### config.mk
export PLATFORM = ihp-sg13g2
export DESIGN_NAME = uart_cmd_deframer
export DESIGN_NICKNAME = d
export VERILOG_FILES = /design/src/rtl/uart_cmd_deframer.sv
export SDC_FILE = /design/constraint.sdc
export NUM_CORES = 1
export LEC_CHECK = 0
export BUFFER_PORTS_ARGS = -buffer_cell sg13g2_buf_2
export CORE_MARGIN = 25
export CORE_UTILIZATION = 30
export DETAILED_ROUTE_END_ITERATION = 12
export GPL_ROUTABILITY_DRIVEN = 0
export PLACE_DENSITY = 0.55
export SYNTH_ARGS = -nofsm -noshare
export SYNTH_HDL_FRONTEND = slang
export SYNTH_SLANG_ARGS = --single-unit
### constraint.sdc
create_clock -name clk -period 2 [get_ports clk]
set_input_delay 0.4 -clock clk [delete_from_list [all_inputs] [get_ports clk]]
set_output_delay 0.4 -clock clk [all_outputs]
set_load 0.03 [all_outputs]
### src/rtl/uart_cmd_deframer.sv
// Frames 9-byte host commands (opcode + 8 payload bytes) popped from the UART RX FIFO
// and hands validated packets to the command hub over a valid/ready handshake.
module uart_cmd_deframer #(
    parameter int TIMEOUT_CYCLES = 100000,
    parameter int CNT_W          = 17
) (
    input  logic        clk,
    input  logic        reset,
    input  logic [7:0]  rx_data,
    input  logic        rx_data_present,
    output logic        rx_read,
    output logic        cmd_valid,
    input  logic        cmd_ready,
    output logic [7:0]  cmd_opcode,
    output logic [63:0] cmd_payload,
    output logic        err_bad_opcode,
    output logic        err_timeout,
    output logic        busy
);

    localparam logic [1:0] ST_IDLE    = 2'd0;
    localparam logic [1:0] ST_PAYLOAD = 2'd1;
    localparam logic [1:0] ST_HOLD    = 2'd2;

    localparam logic [CNT_W-1:0] TIMEOUT_LIMIT = CNT_W'(TIMEOUT_CYCLES);
    localparam logic [CNT_W-1:0] CNT_ONE       = CNT_W'(1);

    logic [1:0]       state_q, state_d;
    logic [2:0]       count_q, count_d;
    logic [CNT_W-1:0] tcnt_q, tcnt_d;
    logic             bad_q, bad_d;
    logic [7:0]       opcode_buf_q, opcode_buf_d;
    logic [55:0]      slot_q, slot_d;
    logic             rx_read_q, rx_read_d;
    logic             cmd_valid_q, cmd_valid_d;
    logic [7:0]       cmd_opcode_q, cmd_opcode_d;
    logic [63:0]      cmd_payload_q, cmd_payload_d;
    logic             err_bad_q, err_bad_d;
    logic             err_to_q, err_to_d;
    logic             busy_q, busy_d;
    logic             slot_wr;

    function automatic logic legal_opcode(input logic [7:0] op);
        logic ok;
        case (op)
            8'h01, 8'h02, 8'h03, 8'h04, 8'h05,
            8'h06, 8'h07, 8'h09, 8'h0A, 8'h0B: ok = 1'b1;
            default:                           ok = 1'b0;
        endcase
        return ok;
    endfunction

    // Payload bytes 1..7 are parked here; byte 8 goes straight from rx_data
    // into the output register when the packet completes.
    assign slot_wr = (state_q == ST_PAYLOAD) && rx_read_q;

    genvar gi;
    generate
        for (gi = 0; gi < 7; gi++) begin : g_slot
            assign slot_d[8*gi +: 8] = (slot_wr && (count_q == 3'(gi))) ? rx_data
                                                                        : slot_q[8*gi +: 8];
        end
    endgenerate

    always_comb begin
        state_d       = state_q;
        count_d       = count_q;
        tcnt_d        = tcnt_q;
        bad_d         = bad_q;
        opcode_buf_d  = opcode_buf_q;
        cmd_opcode_d  = cmd_opcode_q;
        cmd_payload_d = cmd_payload_q;
        err_bad_d     = 1'b0;
        err_to_d      = 1'b0;

        case (state_q)
            ST_IDLE: begin
                if (rx_read_q) begin
                    opcode_buf_d = rx_data;
                    bad_d        = !legal_opcode(rx_data);
                    count_d      = 3'd0;
                    tcnt_d       = CNT_ONE;
                    state_d      = ST_PAYLOAD;
                end
            end
            ST_PAYLOAD: begin
                if (rx_read_q) begin
                    tcnt_d  = CNT_ONE;
                    count_d = count_q + 3'd1;
                    if (count_q == 3'd7) begin
                        count_d = 3'd0;
                        if (bad_q) begin
                            err_bad_d = 1'b1;
                            state_d   = ST_IDLE;
                        end else begin
                            cmd_opcode_d  = opcode_buf_q;
                            cmd_payload_d = {rx_data, slot_q};
                            state_d       = ST_HOLD;
                        end
                    end
                end else if (tcnt_q + CNT_ONE == TIMEOUT_LIMIT) begin
                    // tcnt_q counts cycles since the last read, so the pulse
                    // lands exactly TIMEOUT_CYCLES after that read cycle.
                    err_to_d = 1'b1;
                    state_d  = ST_IDLE;
                    count_d  = 3'd0;
                    tcnt_d   = '0;
                end else begin
                    tcnt_d = tcnt_q + CNT_ONE;
                end
            end
            ST_HOLD: begin
                if (cmd_ready) begin
                    state_d = ST_IDLE;
                end
            end
            default: begin
                state_d = ST_IDLE;
            end
        endcase

        // Looking at the next state lets a read start in the cycle cmd_valid drops.
        rx_read_d   = ((state_d == ST_IDLE) || (state_d == ST_PAYLOAD)) &&
                      rx_data_present && !rx_read_q;
        cmd_valid_d = (state_d == ST_HOLD);
        busy_d      = (state_d != ST_IDLE);
    end

    always_ff @(posedge clk) begin
        if (reset) begin
            state_q       <= ST_IDLE;
            count_q       <= '0;
            tcnt_q        <= '0;
            bad_q         <= 1'b0;
            opcode_buf_q  <= '0;
            slot_q        <= '0;
            rx_read_q     <= 1'b0;
            cmd_valid_q   <= 1'b0;
            cmd_opcode_q  <= '0;
            cmd_payload_q <= '0;
            err_bad_q     <= 1'b0;
            err_to_q      <= 1'b0;
            busy_q        <= 1'b0;
        end else begin
            state_q       <= state_d;
            count_q       <= count_d;
            tcnt_q        <= tcnt_d;
            bad_q         <= bad_d;
            opcode_buf_q  <= opcode_buf_d;
            slot_q        <= slot_d;
            rx_read_q     <= rx_read_d;
            cmd_valid_q   <= cmd_valid_d;
            cmd_opcode_q  <= cmd_opcode_d;
            cmd_payload_q <= cmd_payload_d;
            err_bad_q     <= err_bad_d;
            err_to_q      <= err_to_d;
            busy_q        <= busy_d;
        end
    end

    assign rx_read        = rx_read_q;
    assign cmd_valid      = cmd_valid_q;
    assign cmd_opcode     = cmd_opcode_q;
    assign cmd_payload    = cmd_payload_q;
    assign err_bad_opcode = err_bad_q;
    assign err_timeout    = err_to_q;
    assign busy           = busy_q;

endmodule
After elaboration in Yosys (flattened, before gate mapping)
Memories as Yosys holds them, arrays and structs flattened.
Index checks and enable logic that the tools add are counted.
{"block": "op_classes", "n_addsub": 2, "eq_ne": 14, "n_mux": 21, "n_bitwise": 4, "n_reduce_logical": 25}
{"cell": "$mux 17", "n": 3}
{"cell": "$pmux 17 s2", "n": 1}
{"cell": "$add 17x1->17 const B", "n": 1}
{"cell": "$eq 17x17->1 const B", "n": 1}
{"cell": "$eq 3x3->1 const B", "n": 4}
{"cell": "$mux 2", "n": 6}
{"cell": "$mux 3", "n": 4}
{"cell": "$logic_and 1x1->1", "n": 10}
{"cell": "$eq 3x2->1 const B", "n": 2}
{"cell": "$pmux 2 s3", "n": 1}
{"cell": "$pmux 3 s2", "n": 1}
{"cell": "$mux 1", "n": 5}
{"cell": "$eq 2x1->1 const B", "n": 2}
{"cell": "$eq 2x2->1 const B", "n": 2}
{"cell": "$logic_not 2->1", "n": 2}
{"cell": "$logic_not 4->1", "n": 1}
{"cell": "$not 1->1", "n": 4}
{"cell": "$reduce_and 2->1", "n": 2}
{"cell": "$reduce_and 4->1", "n": 1}
{"cell": "$reduce_bool 2->1", "n": 2}
{"cell": "$reduce_or 4->1", "n": 1}
{"cell": "$add 3x1->3 const B", "n": 1}
{"cell": "$eq 3x1->1 const B", "n": 1}
{"cell": "$logic_not 3->1", "n": 1}
{"cell": "other kinds (6)", "n": 7}
{"block": "totals", "register_bits": 164, "rom_bits": 16, "inputBits": 12, "mem_count": 1}
{"name": "(no name shown)", "words": 16, "width": 1, "read_ports": 1, "rd_ports_with_merged_regs": 0, "write_ports": 0, "line_no": "45", "text": "case (op)"}

Longest topological paths before layout
Gate-level depths: netlist of run 1.
{"block": "logic_depth", "ltp_word": 9, "ltp_mapped": 9, "depth_no_buf": 6}

Worst setup path before layout of run 1
No wires, ideal clock.
{"block": "synth_path", "path_type": "flip-flop to flip-flop", "from": "reg tcnt_q[7]", "to": "reg count_q[1]", "setup_time_ps": 138, "t_arrival_ps": 1326, "t_required_ps": 1862, "slack_ps": 536, "stages_incl_launch_ff": 9, "n_path_buf": 2, "synth_period_minus_slack_ps": 1464, "cell_sequence": "dfrbpq_1 buf_16 nand4_1 nor4_2 mux2_2 nand4_1 buf_4 a21oi_2 a221oi_1"}
{"block": "synth_between", "elab_chain_cells": 4}
{"element": "from (decl)", "line_no": "30", "text": "logic [CNT_W-1:0] tcnt_q, tcnt_d;"}
{"element": "from (signal assigned)", "line_no": "147", "text": "tcnt_q <= tcnt_d;"}
{"element": "$add 17x1->17", "line_no": "101", "text": "end else if (tcnt_q + CNT_ONE == TIMEOUT_LIMIT) begin"}
{"element": "$eq 17x17->1", "line_no": "101"}
{"element": "$ne 3x2->1 (no line)"}
{"element": "$reduce_and 3->1 (no line)"}
{"element": "to (signal assigned)", "line_no": "146", "text": "count_q <= count_d;"}
{"element": "to (decl)", "line_no": "29", "text": "logic [2:0] count_q, count_d;"}
Every way passes these cells.
A chain may end at the register's enable or synchronous reset.

Worst setup path after layout of run 1
{"block": "layout_path", "from": "reg rx_read_q, in the netlist rx_read", "to": "reg slot_q[10]"}
{"block": "layout_between", "elab_chain_cells": 2}
{"element": "from (decl)", "line_no": "34", "text": "logic rx_read_q, rx_read_d;"}
{"element": "from (signal assigned)", "line_no": "151", "text": "rx_read_q <= rx_read_d;"}
{"element": "$logic_and 1x1->1", "line_no": "55", "text": "assign slot_wr = (state_q == ST_PAYLOAD) && rx_read_q;"}
{"element": "$logic_and 1x1->1", "line_no": "60", "text": "assign slot_d[8*gi +: 8] = (slot_wr && (count_q == 3'(gi))) ? rx_data"}
{"element": "to (signal assigned)", "line_no": "150", "text": "slot_q <= slot_d;"}
{"element": "to (decl)", "line_no": "33", "text": "logic [55:0] slot_q, slot_d;"}
Every way passes these cells.

==> summary by stage, run 1 <==
Placed design
Including well taps, the total number of placed cells is 1064. The count of buffers inserted at the top-level ports is 88. The estimated wirelength of the detail-placed design is 21.11 mm.

Drt
In the routed layout, each cell is associated on average with a via count of approximately 5.4. The total length of routed Metal4 wires is about 460 microns. The routed design has around 28 mm of wire.

For this block, the via count after detailed routing is 5988. The count of routing violations after the opening detailed-route iteration is 283. The residual DRC count is 0. The average wire per cell in the routed design is 24.71 microns. Summed over all nets, wire length on Metal3 after detailed routing comes to 12.21 mm.

The top layer used by detailed routing is Metal4. Once detail routing completed, the nets flagged for antenna violations numbered 0. In the final routing, the length of wire on Metal2 measures 14.90 mm. The first-pass detailed-route iteration total is 4.

Critical path
The cell family with the largest share of critical-path delay is simple AND/OR/NAND/NOR gates. Counting cells, the worst reg-to-reg path comes to 7. On the critical path, the stage with the largest delay is an instance of nor2_1. Along the worst path, the maximum fanout reaches 8. The cell that appears most often on the critical path is nor2_1.

In this run the number of cells on the critical path is 7. The signal arrival time at the worst endpoint is between 1500 and 2000 ps. The worst setup path is launched from a register. The endpoint of the worst setup timing path is slot_q[10]. The element type at the critical path end is a register. The critical path goes through buf_1, nand2b_1, nor2_1, nand3_1, nor2_1, nand2_1, a21oi_1.

The buffers plus inverters on the worst setup path is 1. The capture point of the worst reg-to-reg path is slot_q[10]. The worst-case register-to-register setup slack is 370 ps. The worst setup path startpoint is rx_read. The worst register-to-register path begins at rx_read. The largest single stage delay on the critical path is 370 ps. For the worst setup path, the data required time is 2240 ps. The type of the worst setup path is reg2reg.

Logic synthesis
By area the synthesized netlist is led by dfrbpq_1 (60%), nand2_1 (13%), a21oi_1 (10%). The flop and latch count out of synthesis is 163. The cell area after synthesis is 13380 sq um. The synthesized area per cell is 16.68 sq um.

The share of the synthesized area in the top cell type is 59.70%. After synthesis, the share of cell area in mux cells is less than 1%. The library cell occupying the most area in the post-synthesis netlist is dfrbpq_1.

The compound-gate portion of the synthesized area is a little over an eighth. The share of synthesized area occupied by flip-flops and latches is 59.70%. The synthesis warning total is 1. The basic-gate share of the synthesized area counting and, or, nand and nor cells is approximately 21%. The xor-xnor portion of the synthesized cell area is 0.6511%. Synthesis produced 802 cells. By area, the combinational part of the netlist is dominated by simple AND/OR/NAND/NOR gates. The distinct cell type count after synthesis is 31.

STA
The post-route clock skew is around 5.6 ps. The number of max-fanout violations in the final report came to 1. Setup violations remaining at the end of the flow were counted as 0. Counting I/O delays and the setup requirement, the final critical path takes around 1600 ps. Measured against its own limit, the worst slew margin works out to 79.07%.

The hold violation total from the final report was 0. Timing would allow up to 612.3 MHz. The max-slew violation count was 0. Setup repair after global routing left no endpoint under its margin. The total negative slack is 0 ps.

The slew at the pin closest to its max-slew limit is around 520 ps. The final critical path takes up ~82% of the cycle.

Final layout
Once layout is complete, the utilization of the core stands at 38.62%. The number of antenna repair diodes is 0. The final standard cell count with taps included and fillers excluded is 1116. The post-route netlist has 12.81% of its cells at a drive strength greater than 1.

After filler insertion, the fill cell instance count of the layout stands at between 2000 and 3000. The area added between synthesis and finish is 26.19%. The net count reported at finish is about 1100.

Global routing
The global-route wire length before repair is 43.02 mm. For this run, the total global-route usage over all layers was measured as 5.451%. The initial antenna violation count is 0.

The residual overflow from global routing is 0. The largest net degree at the start of global routing is 17. The via count of the first global-routing pass was between 6000 and 7000.

Pwr
The portion of total power attributed to combinational logic is 2.1%. The overall power consumption is approximately 8 mW. The power spent charging and discharging nets is 1.221 mW. Of the total power, the share spent switching nets is 15.13%.

Per report_power, the sequential group accounts for 55.1% of the total. The portion of total power attributed to the clock network is 42.8%. The total power divided by cell area is 478.1 nW/um^2. The internal power is approximately 6.8 mW. The peak supply drop is 34.03 mV. The analysis attributes to cell leakage a power of 1739 nW.

Outcome
The final reports fail on max-fanout violations. The run finished, with violations left.

Floorplanning
The initial standard-cell utilization of the core is 30.60%. In this run the vertical extent of the chip is 261.2 microns. The core footprint is 43710 sq um. The number of well-tap cells placed is 0. From left edge to right edge, the die measures 261.2 microns. The number of top-level design ports is 89. The die area is 68200 sq um. After floorplanning, the core was divided into 55 placement rows.

Clocking
After clock tree synthesis, the repair step resized 0 gates. The maximum buffer depth of the clock tree is 3. The number of hold buffers added after CTS was 0. The buffers inserted during post-CTS setup optimization is 0.

The clock input transition at the sequential cells of the worst setup and hold paths is 30 ps. The clock tree from TritonCTS is built. The clock net in this run drives a total of 163 sinks.

The library cell used as clock root buffer is buf_8. The number of buffers added by the clock tree synthesis step is 49. The clock latency reported for the late side of the worst-skew pair is roughly 370 ps. CTS built an H-tree with a depth of 5.

Hold path
The path class of the lowest-slack min-delay path is in2reg.

Flow run
The number of max-cap violations is 0.
## cells in the mapped netlist (all sizes together)
library cell    n
a21oi         152
a221oi          3
a22oi           5
and2            2
and3            2
and4            2
buf            68
dfrbpq        163
inv            14
mux2            1
nand2         240
nand2b         26
nand3          13
nand3b          1
nand4          14
nor2           28
nor2b           5
nor3           13
nor4            9
o21ai          30
or2             3
or4             1
tiehi           1
xnor2           5
xor2            1
## registers in the layout, indices dropped and copies added, names as in the netlist
register,cells
rx_read,1
opcode_buf_q,8
tcnt_q,17
cmd_opcode,8
cmd_payload,64
slot_q,56
bad_q,1
count_q,3
busy,1
state_q,2
err_bad_opcode,1
err_timeout,1
## power groups by stage
stage	combinational [mW]	clock, mW	sequential, mW
2_1_floorplan	0.111	0	4.48
3_3_place_gp	0.166	0	4.48
3_5_place_dp	0.166	0	4.48
4_1_cts	0.166	3.51	4.44
5_1_grt	0.194	3.66	4.44
6_report	0.167	3.46	4.45
## placed cells by master (no fill, tap or decap), types with 2 or more instances in the layout
cell type / Yosys / final
tiehi: 1 / 163
and4_1: 2 / 2
nand3_1: 13 / 13
nor4_1: 6 / 6
xnor2_1: 5 / 5
o21ai_1: 30 / 30
and2_1: 2 / 2
a221oi_1: 3 / 3
buf_8: 1 / 33
nand2b_1: 26 / 26
nor3_1: 13 / 13
or2_1: 3 / 3
nor4_2: 3 / 3
buf_1: 58 / 79
nor2_1: 28 / 28
inv_1: 14 / 17
and3_1: 2 / 2
a22oi_1: 5 / 5
nor2b_1: 5 / 5
buf_2: 6 / 89
dfrbpq_1: 163 / 163
buf_16: 1 / 16
nand2_1: 240 / 240
a21oi_1: 151 / 151
nand4_1: 14 / 14
## worst min path at each step
stage / start / endpoint / slack [ps] / cells past startpoint
6_report: rx_data_present / rx_read / 220 / 2
5_1_grt: rx_data_present / rx_read / 200 / 2
4_1_cts: rx_data[5] / slot_q[21] / 190 / 3
3_5_place_dp: slot_q[21] / cmd_payload[21] / 290 / 2
3_3_place_gp: slot_q[7] / cmd_payload[7] / 290 / 2
2_1_floorplan: opcode_buf_q[0] / cmd_opcode[0] / 270 / 2
## cell type report
class | count | area [sq um] | share of cell area (%)
inverter | 14 | 76.20 | 0.4515
timing repair buffer | 168 | 1381 | 8.180
clock inverter | 3 | 16.33 | 0.09674
multi-input combinational | 556 | 4734 | 28.04
sequential | 163 | 7985 | 47.31
tie | 163 | 1183 | 7.008
clock buffer | 49 | 1504 | 8.911
## cell families after synthesis
group                  Yosys count
AND/OR/NAND/NOR                359
AO/OA/AOI/OAI                  190
flip-flops                     163
buffers and inverters           82
XOR/XNOR                         6
multiplexers                     1
other                            1
## layer usage
metal   global-route usage, %  up-vias
Metal4                0.06932        0
Metal1                      -     3267
Metal2                  13.50     2663
Metal3                  8.722       58
Metal5                      0        -
## stage by stage
step | area [sq um] | worst slack [ps] | hold WS (ps)
final | 16880 | 366.8 | 218.9
after global routing | 16880 | 170.7 | 196.8
after CTS | 16880 | 376.5 | 193.0
after detailed placement | 15360 | 393.0 | 287.6
after global placement | 15360 | 423.7 | 286.5
after floorplan | 14550 | 535.9 | 273.3
No activity file was read; power rests on OpenSTA's default activity.
==> run 2, diff against run 1 <==
--- a/config.mk
+++ b/config.mk
@@ -10,7 +10,7 @@
 export CORE_UTILIZATION = 30
 export DETAILED_ROUTE_END_ITERATION = 12
 export GPL_ROUTABILITY_DRIVEN = 0
-export PLACE_DENSITY = 0.55
+export PLACE_DENSITY = 0.57
 export SYNTH_ARGS = -nofsm -noshare
 export SYNTH_HDL_FRONTEND = slang
 export SYNTH_SLANG_ARGS = --single-unit
==> constraint.sdc (replaced) <==
create_clock -name clk -period 1.45 [get_ports clk]
set_input_delay 0.29 -clock clk [delete_from_list [all_inputs] [get_ports clk]]
set_output_delay 0.29 -clock clk [all_outputs]
set_load 0.03 [all_outputs]
==> run 2 against run 1 <==
  * The flow still finishes with violations (max-fanout violations)
  * Setup slack got worse by 270 ps
  * Global-route usage barely moved
  * Via count rose by 4.0%
  * Non-clock buffer count rose by 37
  * Hold slack got worse by 120 ps
==> summary by stage, run 2 (synthesized netlist as in run 1, its figures left out) <==
Final layout
The area growth from synthesis to layout is 28.88%. The net count reported at finish is 1164 (+3.3%). The final standard cell count with taps included and fillers excluded was 1153 (+3.3%). The final core utilization came to 39.44% (+0.82 points). The number of flip-flops in the largest register was 64 (unchanged). The area used by sequential logic in the layout came to 7992 sq um (about the same). The library cells used most frequently in the layout, excluding fill and tap cells, are nand2_1 (240), tiehi (163), dfrbpq_1 (159). The finished layout cell area is 17240 sq um (+2.1%). The number of antenna repair diodes is 0 (unchanged). The share of post-route cells with drive strength above 1 is 14.57% (+1.8 points).

The most common cell after layout, fill and taps aside is nand2_1. The multi-input gate area in the final layout is 4754 sq um (+0.42%). The number of filler cells placed in the layout came to 2778 (-1.3%).

STA
The slew at the pin closest to its max-slew limit is 373.7 ps (-151.1 ps). The hold violation total from the final report is 0 (unchanged). The worst hold slack is 101.8 ps (-117.1 ps). The max-slew violation count was 0 (unchanged). The number of max-fanout violations in the final report was 1 (unchanged). The time the final worst path needs with I/O delays and setup was 1354 ps (-278.7 ps). The worst slew slack as a fraction of its limit is 85.10% (+6.0 points). The top achievable clock speed is 738.3 MHz (+21%). The total negative slack is 0 ps (unchanged). The final worst-path setup slack was 95.52 ps (-271.3 ps). Setup repair after global routing left no endpoint under its margin. The post-route clock skew is 8.361 ps (+2.743 ps). The part of the cycle the worst path needs is 93.41% (+12 points). The final count of negative-setup-slack endpoints came to 0 (unchanged).

Global routing
The largest net degree at the start of global routing came to 17 (unchanged). The global-route wire length before repair was 43.39 mm (+0.85%). The initial antenna violation count is 0 (unchanged). The via count of the first global-routing pass is 6440 (+0.85%).

The residual overflow from global routing is 0 (unchanged). The overall track demand over capacity in global routing is 5.490% (+0.039 points).

Placed design
The placed instance area came to 15640 sq um (+1.9%). The estimated wirelength of the detail-placed design is 21.31 mm (+0.94%). The worst slack after detailed placement is 22.53 ps (-370.5 ps).

The placed cell count is 1098 (+3.2%). The count of buffers inserted at the top-level ports is 88 (unchanged).

Floorplanning
The initial standard-cell utilization of the core is 30.60% (unchanged). The number of top-level design ports is 89 (unchanged). The height of the die came to 261.2 microns (unchanged).

The number of well-tap cells placed is 0 (unchanged). The die area is 68200 sq um (unchanged). The core footprint is 43710 sq um (unchanged). The die extent in x came to 261.2 microns (unchanged). The number of core rows was 55 (unchanged).

Pwr
The portion of total power attributed to combinational logic came to 2.2% (about the same). The fraction of power spent switching nets is 15.10% (-0.039 points). The total power divided by cell area came to 645.8 nW/um^2 (+35%).

The portion of total power attributed to the clock network is 42.7% (about the same). The leakage power figure came to 1728 nW (-0.66%). The power spent charging and discharging nets is 1.681 mW (+38%). The peak supply drop is 17.82 mV (-48%). The register share of total power is 55.1% (about the same). The internal power is 9.451 mW (+38%). The overall power consumption is 11.13 mW (+38%).

Clocking
The clock input transition at the sequential cells of the worst setup and hold paths is 20 ps (about the same). The count of hold-fix buffers inserted at cts came to 0 (unchanged). The clock latency reported for the late side of the worst-skew pair is 370 ps (about the same).

The number of buffers added by the clock tree synthesis step came to 49 (unchanged). The maximum buffer depth of the clock tree was 3 (unchanged). In this run the clock root is driven by a buf_8. The number of clock sinks is 163 (unchanged). The number of H-tree branching levels was 5 (unchanged).

TritonCTS built the clock tree.

Critical path
The type of the worst setup path is reg2reg. The element type at the critical path end is a register. The data required time at the worst endpoint was 1700 ps (-540 ps). The highest fanout seen on the critical path is 5 (-3). The signal arrival time at the worst endpoint is 1600 ps (-270 ps). The critical path launch point type is a register.

Drt
The count of routing violations after the opening detailed-route iteration came to 292 (+3.2%). The total detailed-routing wirelength is 27.96 mm (+1.4%). The number of vias per cell came to 5.400 (+0.64%). The first-pass detailed-route iteration total is 4 (unchanged). The wire length the detailed router placed on Metal2 came to 15.20 mm (+2.1%). The sum of Metal3 wire segment lengths after detailed routing is 12.14 mm (-0.60%).

The routed via count is 6226 (+4.0%). The average wire per cell in the routed design is 24.25 microns (-1.9%). The residual DRC count is 0 (unchanged). The number of nets with antenna violations after routing is 0 (unchanged). The total length of routed Metal4 wires came to 616 microns (+33%).

Hold path
The path class of the lowest-slack min-delay path is in2reg.

Outcome
The checks that failed: max-fanout violations. The flow ran to the end, but the final reports show violations.

Flow run
The number of max-cap violations is 0 (unchanged).
-- run 2: cell count changes in the layout (fill, tap and decap cells not counted), moves of 3 or more --
| cell | previous run | this run |
|---|---|---|
| buf_2 | 89 | 103 |
| dfrbpq_1 | 163 | 159 |
| dfrbpq_2 | 0 | 4 |
| buf_4 | 0 | 3 |
| buf_1 | 79 | 98 |
-- run 2: area by class of cell --
class                      count  share of cell area, %
sequential                   163                  46.36
multi-input combinational    556                  27.58
timing repair buffer         205                  9.936
clock buffer                  49                  8.725
tie                          163                  6.862
inverter                      14                 0.4421
clock inverter                 3                0.09473
-- run 2: metal layers --
layer	vias up	share of wire, %	GRT usage [%]
Metal5	-	0	0
Metal4	0	2.2	0
Metal3	103	43	8.623
Metal2	2775	54	13.88
Metal1	3348	-	-
-- run 2: final timing paths --
| path | start | to | slack, ps | cells after the start |
|---|---|---|---|---|
| min reg2reg | cmd_payload[29] | cmd_payload[29] | 290 | 2 |
| max | tcnt_q[5] | tcnt_q[16] | 100 | 9 |
| max reg2reg | tcnt_q[5] | tcnt_q[16] | 100 | 9 |
| min | rx_data_present | rx_read | 100 | 2 |
-- run 2: power groups by stage --
stage / registers, mW / logic (mW) / clock network (mW)
floorplan: 6.18 / 0.152 / 0
global placement: 6.18 / 0.241 / 0
detailed placement: 6.18 / 0.241 / 0
CTS: 6.13 / 0.242 / 4.82
global route: 6.13 / 0.282 / 5.02
finish: 6.13 / 0.246 / 4.75
-- run 2: critical path, stage by stage, from the launching register on --
cell and delay, ps:
dfrbpq_2 190, nand4_1 170, buf_2 130, nor4_2 120
mux2_2 220, nand4_1 50, buf_4 110, buf_2 80
nand4_1 110, nand3_1 60
-- run 2: repair_timing --
action | CTS | global route
endpoints found under the setup margin | 0 | 67
setup buffers | 0 | 4
gates resized for setup | 0 | 15
